**src/rtl/regfile_uart_dumper.sv**
```systemverilog
// Register file with two registered read ports plus a byte-stream dumper that
// emits full or dirty-only frames over a valid/ready link, closed by an XOR checksum.
module regfile_uart_dumper #(
    parameter int unsigned XLEN      = 32,
    parameter int unsigned NREGS     = 32,
    parameter logic [7:0]  HDR_ALL   = 8'hA5,
    parameter logic [7:0]  HDR_DIRTY = 8'h5A
) (
    input  logic                     clk12,
    input  logic                     rst,
    input  logic                     wr_en,
    input  logic [$clog2(NREGS)-1:0] wr_addr,
    input  logic [XLEN-1:0]          wr_data,
    input  logic [$clog2(NREGS)-1:0] rd_addr0,
    input  logic [$clog2(NREGS)-1:0] rd_addr1,
    output logic [XLEN-1:0]          rd_data0,
    output logic [XLEN-1:0]          rd_data1,
    input  logic                     dump_req,
    input  logic                     dump_mode,
    output logic                     busy,
    output logic [7:0]               tx_data,
    output logic                     tx_valid,
    input  logic                     tx_ready
);
    localparam int unsigned AW        = $clog2(NREGS);
    localparam int unsigned NBYTES    = XLEN / 8;
    localparam int unsigned BW        = $clog2(NBYTES + 1);
    localparam logic [AW:0]   NREGS_C   = (AW+1)'(NREGS);
    localparam logic [AW:0]   LAST_C    = (AW+1)'(NREGS - 1);
    localparam logic [BW-1:0] NBYTES_C  = BW'(NBYTES);
    localparam logic [BW-1:0] ONE_B     = BW'(1'b1);
    localparam logic [7:0]    TERM_BYTE = 8'hFF;

    typedef enum logic [2:0] {
        ST_IDLE = 3'd0,
        ST_HDR  = 3'd1,
        ST_SCAN = 3'd2,
        ST_IDX  = 3'd3,
        ST_DATA = 3'd4,
        ST_TERM = 3'd5,
        ST_CSUM = 3'd6
    } state_t;

    function automatic logic [7:0] csum_fold(input logic [7:0] acc, input logic [7:0] b);
        return acc ^ b;
    endfunction

    logic [XLEN-1:0] regs_r [NREGS];
    logic [NREGS-1:0] dirty_r, snap_r, wr_mask_s;
    logic [XLEN-1:0] rd0_r, rd1_r;
    state_t          state_r, state_nx;
    logic            mode_r;
    logic [7:0]      tx_data_r, tx_data_nx, csum_r, csum_nx;
    logic            tx_valid_r, tx_valid_nx, busy_r, busy_nx;
    logic [AW:0]     reg_idx_r, reg_idx_nx, idx_inc_s;
    logic [BW-1:0]   byte_idx_r, byte_idx_nx;
    logic [XLEN-1:0] shift_r, shift_nx, cur_word_s, next_word_s;
    logic            accept_s, xfer_s, wr_hit_s;

    assign wr_hit_s    = wr_en & (wr_addr != {AW{1'b0}});
    assign wr_mask_s   = {{(NREGS-1){1'b0}}, wr_hit_s} << wr_addr;
    assign xfer_s      = tx_valid_r & tx_ready;
    assign idx_inc_s   = reg_idx_r + {{AW{1'b0}}, 1'b1};
    assign cur_word_s  = regs_r[reg_idx_r[AW-1:0]];
    assign next_word_s = regs_r[idx_inc_s[AW-1:0]];

    assign rd_data0 = rd0_r;
    assign rd_data1 = rd1_r;
    assign tx_data  = tx_data_r;
    assign tx_valid = tx_valid_r;
    assign busy     = busy_r;

    // Register array and live dirty bits; a write in the accept cycle survives the clear
    always_ff @(posedge clk12) begin
        if (rst) begin
            for (int i = 0; i < NREGS; i++) begin
                regs_r[i] <= {XLEN{1'b0}};
            end
            dirty_r <= {NREGS{1'b0}};
        end else begin
            if (wr_hit_s) begin
                regs_r[wr_addr] <= wr_data;
            end
            dirty_r <= (accept_s ? {NREGS{1'b0}} : dirty_r) | wr_mask_s;
        end
    end

    // Registered read ports (read-before-write, index 0 forced to zero)
    always_ff @(posedge clk12) begin
        if (rst) begin
            rd0_r <= {XLEN{1'b0}};
            rd1_r <= {XLEN{1'b0}};
        end else begin
            rd0_r <= (rd_addr0 == {AW{1'b0}}) ? {XLEN{1'b0}} : regs_r[rd_addr0];
            rd1_r <= (rd_addr1 == {AW{1'b0}}) ? {XLEN{1'b0}} : regs_r[rd_addr1];
        end
    end

    // Dump FSM state, output registers, counters and the dirty snapshot
    always_ff @(posedge clk12) begin
        if (rst) begin
            state_r    <= ST_IDLE;
            tx_data_r  <= 8'h00;
            tx_valid_r <= 1'b0;
            busy_r     <= 1'b0;
            reg_idx_r  <= {(AW+1){1'b0}};
            byte_idx_r <= {BW{1'b0}};
            shift_r    <= {XLEN{1'b0}};
            csum_r     <= 8'h00;
            snap_r     <= {NREGS{1'b0}};
            mode_r     <= 1'b0;
        end else begin
            state_r    <= state_nx;
            tx_data_r  <= tx_data_nx;
            tx_valid_r <= tx_valid_nx;
            busy_r     <= busy_nx;
            reg_idx_r  <= reg_idx_nx;
            byte_idx_r <= byte_idx_nx;
            shift_r    <= shift_nx;
            csum_r     <= csum_nx;
            if (accept_s) begin
                snap_r <= dirty_r;
                mode_r <= dump_mode;
            end
        end
    end

    // Next-state and next-output logic; everything advances only on a byte transfer
    always_comb begin
        state_nx    = state_r;
        tx_data_nx  = tx_data_r;
        tx_valid_nx = tx_valid_r;
        busy_nx     = busy_r;
        reg_idx_nx  = reg_idx_r;
        byte_idx_nx = byte_idx_r;
        shift_nx    = shift_r;
        csum_nx     = csum_r;
        accept_s    = 1'b0;
        case (state_r)
            ST_IDLE: begin
                if (dump_req) begin
                    accept_s    = 1'b1;
                    state_nx    = ST_HDR;
                    tx_valid_nx = 1'b1;
                    tx_data_nx  = dump_mode ? HDR_DIRTY : HDR_ALL;
                    busy_nx     = 1'b1;
                    reg_idx_nx  = {(AW+1){1'b0}};
                    byte_idx_nx = {BW{1'b0}};
                    csum_nx     = 8'h00;
                end else begin
                    tx_valid_nx = 1'b0;
                    busy_nx     = 1'b0;
                end
            end
            ST_HDR: begin
                if (xfer_s) begin
                    csum_nx = csum_fold(csum_r, tx_data_r);
                    if (mode_r) begin
                        state_nx    = ST_SCAN;
                        tx_valid_nx = 1'b0;
                    end else begin
                        state_nx    = ST_DATA;
                        shift_nx    = cur_word_s;
                        tx_data_nx  = cur_word_s[7:0];
                        byte_idx_nx = ONE_B;
                    end
                end else begin
                    state_nx = ST_HDR;
                end
            end
            ST_SCAN: begin
                if (reg_idx_r == NREGS_C) begin
                    state_nx    = ST_TERM;
                    tx_valid_nx = 1'b1;
                    tx_data_nx  = TERM_BYTE;
                end else if (snap_r[reg_idx_r[AW-1:0]]) begin
                    state_nx    = ST_IDX;
                    tx_valid_nx = 1'b1;
                    tx_data_nx  = 8'(reg_idx_r);
                end else begin
                    reg_idx_nx = idx_inc_s;
                end
            end
            ST_IDX: begin
                if (xfer_s) begin
                    csum_nx     = csum_fold(csum_r, tx_data_r);
                    state_nx    = ST_DATA;
                    shift_nx    = cur_word_s;
                    tx_data_nx  = cur_word_s[7:0];
                    byte_idx_nx = ONE_B;
                end else begin
                    state_nx = ST_IDX;
                end
            end
            ST_DATA: begin
                if (xfer_s) begin
                    csum_nx = csum_fold(csum_r, tx_data_r);
                    if (byte_idx_r == NBYTES_C) begin
                        if (mode_r) begin
                            reg_idx_nx  = idx_inc_s;
                            state_nx    = ST_SCAN;
                            tx_valid_nx = 1'b0;
                        end else if (reg_idx_r == LAST_C) begin
                            state_nx   = ST_CSUM;
                            tx_data_nx = csum_nx;
                        end else begin
                            reg_idx_nx  = idx_inc_s;
                            shift_nx    = next_word_s;
                            tx_data_nx  = next_word_s[7:0];
                            byte_idx_nx = ONE_B;
                        end
                    end else begin
                        shift_nx    = shift_r >> 4'd8;
                        tx_data_nx  = shift_nx[7:0];
                        byte_idx_nx = byte_idx_r + ONE_B;
                    end
                end else begin
                    state_nx = ST_DATA;
                end
            end
            ST_TERM: begin
                if (xfer_s) begin
                    csum_nx    = csum_fold(csum_r, tx_data_r);
                    state_nx   = ST_CSUM;
                    tx_data_nx = csum_nx;
                end else begin
                    state_nx = ST_TERM;
                end
            end
            ST_CSUM: begin
                if (xfer_s) begin
                    state_nx    = ST_IDLE;
                    tx_valid_nx = 1'b0;
                    tx_data_nx  = 8'h00;
                    busy_nx     = 1'b0;
                end else begin
                    state_nx = ST_CSUM;
                end
            end
            default: begin
                state_nx    = ST_IDLE;
                tx_valid_nx = 1'b0;
                busy_nx     = 1'b0;
            end
        endcase
    end
endmodule

```
**config.mk**
```make
export PLATFORM = ihp-sg13g2
export DESIGN_NAME = regfile_uart_dumper
export DESIGN_NICKNAME = d
export VERILOG_FILES = /design/src/rtl/regfile_uart_dumper.sv
export SDC_FILE = /design/constraint.sdc
export NUM_CORES = 2
export LEC_CHECK = 0
export ABC_AREA = 1
export BUFFER_PORTS_ARGS = -buffer_cell sg13g2_buf_2
export CORE_MARGIN = 22
export CORE_UTILIZATION = 39
export DETAILED_ROUTE_END_ITERATION = 10
export MAX_ROUTING_LAYER = Metal4
export SETUP_SLACK_MARGIN = 0.4
export SLEW_MARGIN = 20
export SYNTH_ARGS = -nofsm -noshare
export SYNTH_HDL_FRONTEND = slang
export SYNTH_SLANG_ARGS = --single-unit
```
**constraint.sdc**
```tcl
create_clock -name clk12 -period 1.4 [get_ports clk12]
set_input_delay 0.28 -clock clk12 [delete_from_list [all_inputs] [get_ports clk12]]
set_output_delay 0.28 -clock clk12 [all_outputs]
set_load 0.01 [all_outputs]
```
==> impl_metrics.yaml <==
setup_path:
  r2r_slack_ps: -410
  critPathCaptureType: "flip-flop"
  critical_path.startpoint: "reg_idx_r[1]"
  slowest_stage: "dfrbpq_2"
  startpoint_type: "flip-flop"
  worstPathRequired_ps: 1740
  crit_end: "shift_r[28]"
  max_stage_delay_ps: 200
  r2r_start: "reg_idx_r[1]"
  crit_arrival_ps: 2150
  crit_type: "flip-flop to flip-flop"
  critPathMaxFanout: 5
  crit_top_cell: "buf_16"
  reg2reg_to: "shift_r[28]"
  crit_chain: "nand3_1, buf_8, nor2_2, buf_2, nand2_2, nor2_2, nand2_2, nand2_2, or2_2, buf_16, buf_16, inv_16, buf_16, buf_16, buf_16, buf_16, buf_16, o21ai_1, nor2_1"
  ff2ff_path_depth: 19
route:
  drt-metal2-wl_mm: 256
  drtIter0Drc: 13700
  via_count: 106000
  top_layer_used: "Metal4"
  dr.pass1.iters: 8
  finalWirelength_mm: 665
  wl_metal4_mm: 95.8
  vias_per_cell: 7.22
  wl_per_cell_um: 45.2
  drc: 0
  wl_metal3_mm: 313
  ant_nets: 0
timing:
  period_share_pct: 129
  drv_fanout: 1
  timing.hold.ws_ps: 218
  hold_viol_final: 0
  finalClockSkew_ps: 19.6
  slew_viol_final: 0
  rsz0062_at_grt: "true"
  tightest_slew_ps: 468
  relSlewSlack_pct: 81.3
  fin_tns_setup_ps: -16030
  setup_violations: 50
  setup_slack_ps: -407
  layout_min_cycle_time_ps: 1810
  fmax_mhz: 553
outcome:
  violations: "max-fanout violations, negative setup slack"
  outcome: "complete, but fails checks"
pwr:
  pwr-share-clk_pct: 27.6
  switching_power_mw: 36.1
  p_seq_share_pct: 39.4
  swShare_pct: 29.4
  internal-power_mw: 86.5
  p_per_area_mw_per_mm2: 604
  irDropWorstVdd_v: 0.0487
  p_leak_nw: 13400
  comb_power_share_pct: 32.9
final_layout:
  fin_nets: 14700
  fillCellCount: 23000
  stdcell_count: 14700
  drive_gt1_share_pct: 21.7
  area_growth_pct: 31.4
logic_synthesis:
  synthTopCellsByArea: "dfrbpq_1, o21ai_1, nand2_1"
  synth.largest_area_cell: "dfrbpq_1"
  ys_seq_area_share_pct: 37.4
  ys_ff_latch: 1180
  synth_area_mm2: 0.154
  synth_cells: 12200
  yosysUniqueCellTypes: 39
  synth.avg_cell_area_um2: 12.7
  synth_flop_cell: "dfrbpq_1"
  synth.top_cell.area_share_pct: 37.4
  ys_warn_count: 1
place:
  gp_congestion: 0.825
  dp.cells: 14300
  port_buffers: 126
  hpwl_mm: 527
die:
  die_w_um: 673
  pin_count: 127
  start_util_pct: 39.1
  die-area_mm2: 0.453
  core_mm2: 0.395
  die_h_um: 673
  std_cell_rows: 166
  nWellTaps: 0
grt:
  grt_max_degree: 17
  gr-total-overflow: 0
  grt_pass1_vias: 94700
  antenna_found_initial: 5
  grt_use_total_pct: 24.9
  grt_pass1_wl_mm: 894
clocking:
  root_buffer: "buf_16"
  cts.clk_slew.worst_paths_ps: 30
  cts_tree: "built"
  clock_latency_ps: 460
  cts.sinks: 1180
  htree_levels: 5
  clk_path_buf_depth: 4
  numCtsBuffers: 197
hold_path:
  holdPathStages: 4
  hold_class: "input pin to flip-flop"
job:
  cap_violations: 0
==> cells by family (layout without fill, tap and decap cells) <==
family,count (synthesis),in the layout,synth area share (%)
DFF,1180,1180,37.4
muxes,2,2,0.0235
xor gates and xnor gates,11,11,0.103
AOI/OAI and AO/OA,4256,4256,26.2
buffers and inverters,2837,4159,15.7
and+or+nand+nor,3910,3910,20.5
other,1,1184,0.00470
==> worst min path at each step <==
stage | start | to
2_1_floorplan | dirty_r[0] | dirty_r[0]
3_3_place_gp | dirty_r[0] | dirty_r[0]
3_5_place_dp | dirty_r[0] | dirty_r[0]
4_1_cts | wr_data[15] | regs_r[3][15]
5_1_grt | wr_data[15] | regs_r[3][15]
6_report | wr_data[15] | regs_r[3][15]
==> power groups by stage <==
stage	sequential [mW]	clock, mW	combinational, mW
2_1_floorplan	48.1	0	18.9
5_1_grt	48.4	34.6	41.7
6_report	48.4	33.8	40.4
3_5_place_dp	48.6	0	34.0
4_1_cts	48.3	33.3	36.1
3_3_place_gp	48.6	0	33.8
==> final cells by class <==
cell class                 count  area, um^2  area share (%)
multi-input combinational   8179       76100            37.5
sequential                  1180       57900            28.6
timing repair buffer        2982       45100            22.2
clock buffer                 209        9480            4.67
tie                         1180        8560            4.22
inverter                     967        5660            2.79
antenna                        4        21.8          0.0107
clock inverter                 1        10.9         0.00537
==> placed cells by master (no fill, tap or decap), types with 74 or more instances in the layout <==
cell type,n
buf_4,271
nand2_2,862
dfrbpq_2,74
a221oi_1,110
nor2_2,74
a21oi_1,1269
tiehi,1180
o21ai_1,2182
nand2_1,1127
a22oi_1,564
dfrbpq_1,1106
inv_1,890
nand4_1,133
nor2_1,358
buf_16,446
nand3_1,1132
buf_1,1154
buf_8,680
buf_2,608
==> timing repair <==
action	in CTS	in global routing
endpoints found under the hold margin	145	0
setup endpoints to repair	268	395
setup buffers	51	82
resized for setup	281	331
hold buffers	32	0
pin swaps	65	141
==> critical path, delay by kind of cell (launching register included) <==
family / cells / cell delay (ps)
AO/OA/AOI/OAI: 1 / 100
buffers and inverters: 10 / 780
flip-flops: 1 / 200
AND/OR/NAND/NOR: 8 / 590
==> flip-flops by register name, summed over array words and instances (netlist names), named ones only <==
name / count
busy: 1
csum_r: 8
regs_r: 992
byte_idx_r: 3
rd_data0: 32
shift_r: 24
reg_idx_r: 6
rd_data1: 32
snap_r: 32
dirty_r: 32
mode_r: 1
tx_valid: 1
tx_data: 8
state_r: 3
==> through the flow <==
step / setup WS (ps) / instance area, um^2 / utilization (%) / power [mW]
6_report: -407 / 203000 / 51.4 / 123
2_1_floorplan: 26.6 / 173000 / - / 67.0
3_3_place_gp: -592 / 187000 / 47.5 / 82.5
4_1_cts: -381 / 200000 / 50.7 / 118
5_1_grt: -492 / 203000 / 51.4 / 125
3_5_place_dp: -629 / 187000 / 47.5 / 82.6
==> synth_stat cells (3+ instances only) <==
cell type / number
inv_2: 17
xor2_1: 8
nor4_1: 4
inv_4: 4
nand3_1: 1132
and3_1: 30
nand2b_1: 43
nor2_2: 21
nand4_1: 133
o21ai_1: 2182
buf_8: 118
a221oi_1: 110
buf_16: 7
and2_1: 17
nor2b_1: 31
a21o_1: 62
a22oi_1: 564
buf_4: 315
nor2_1: 411
nand3b_1: 20
xnor2_1: 3
nor2b_2: 4
dfrbpq_1: 1180
nor3_1: 69
buf_1: 924
nand2_2: 15
inv_1: 945
nand2_1: 1974
a21oi_1: 1337
buf_2: 506
==> routing by layer <==
| layer | GRT usage, % | up-vias |
|---|---|---|
| Metal2 | 39.5 | 50100 |
| Metal3 | 30.9 | 10300 |
| Metal5 | - | - |
| Metal1 | - | 45800 |
| Metal4 | 2.74 | 0 |
(Power assumes the default switching activity.)
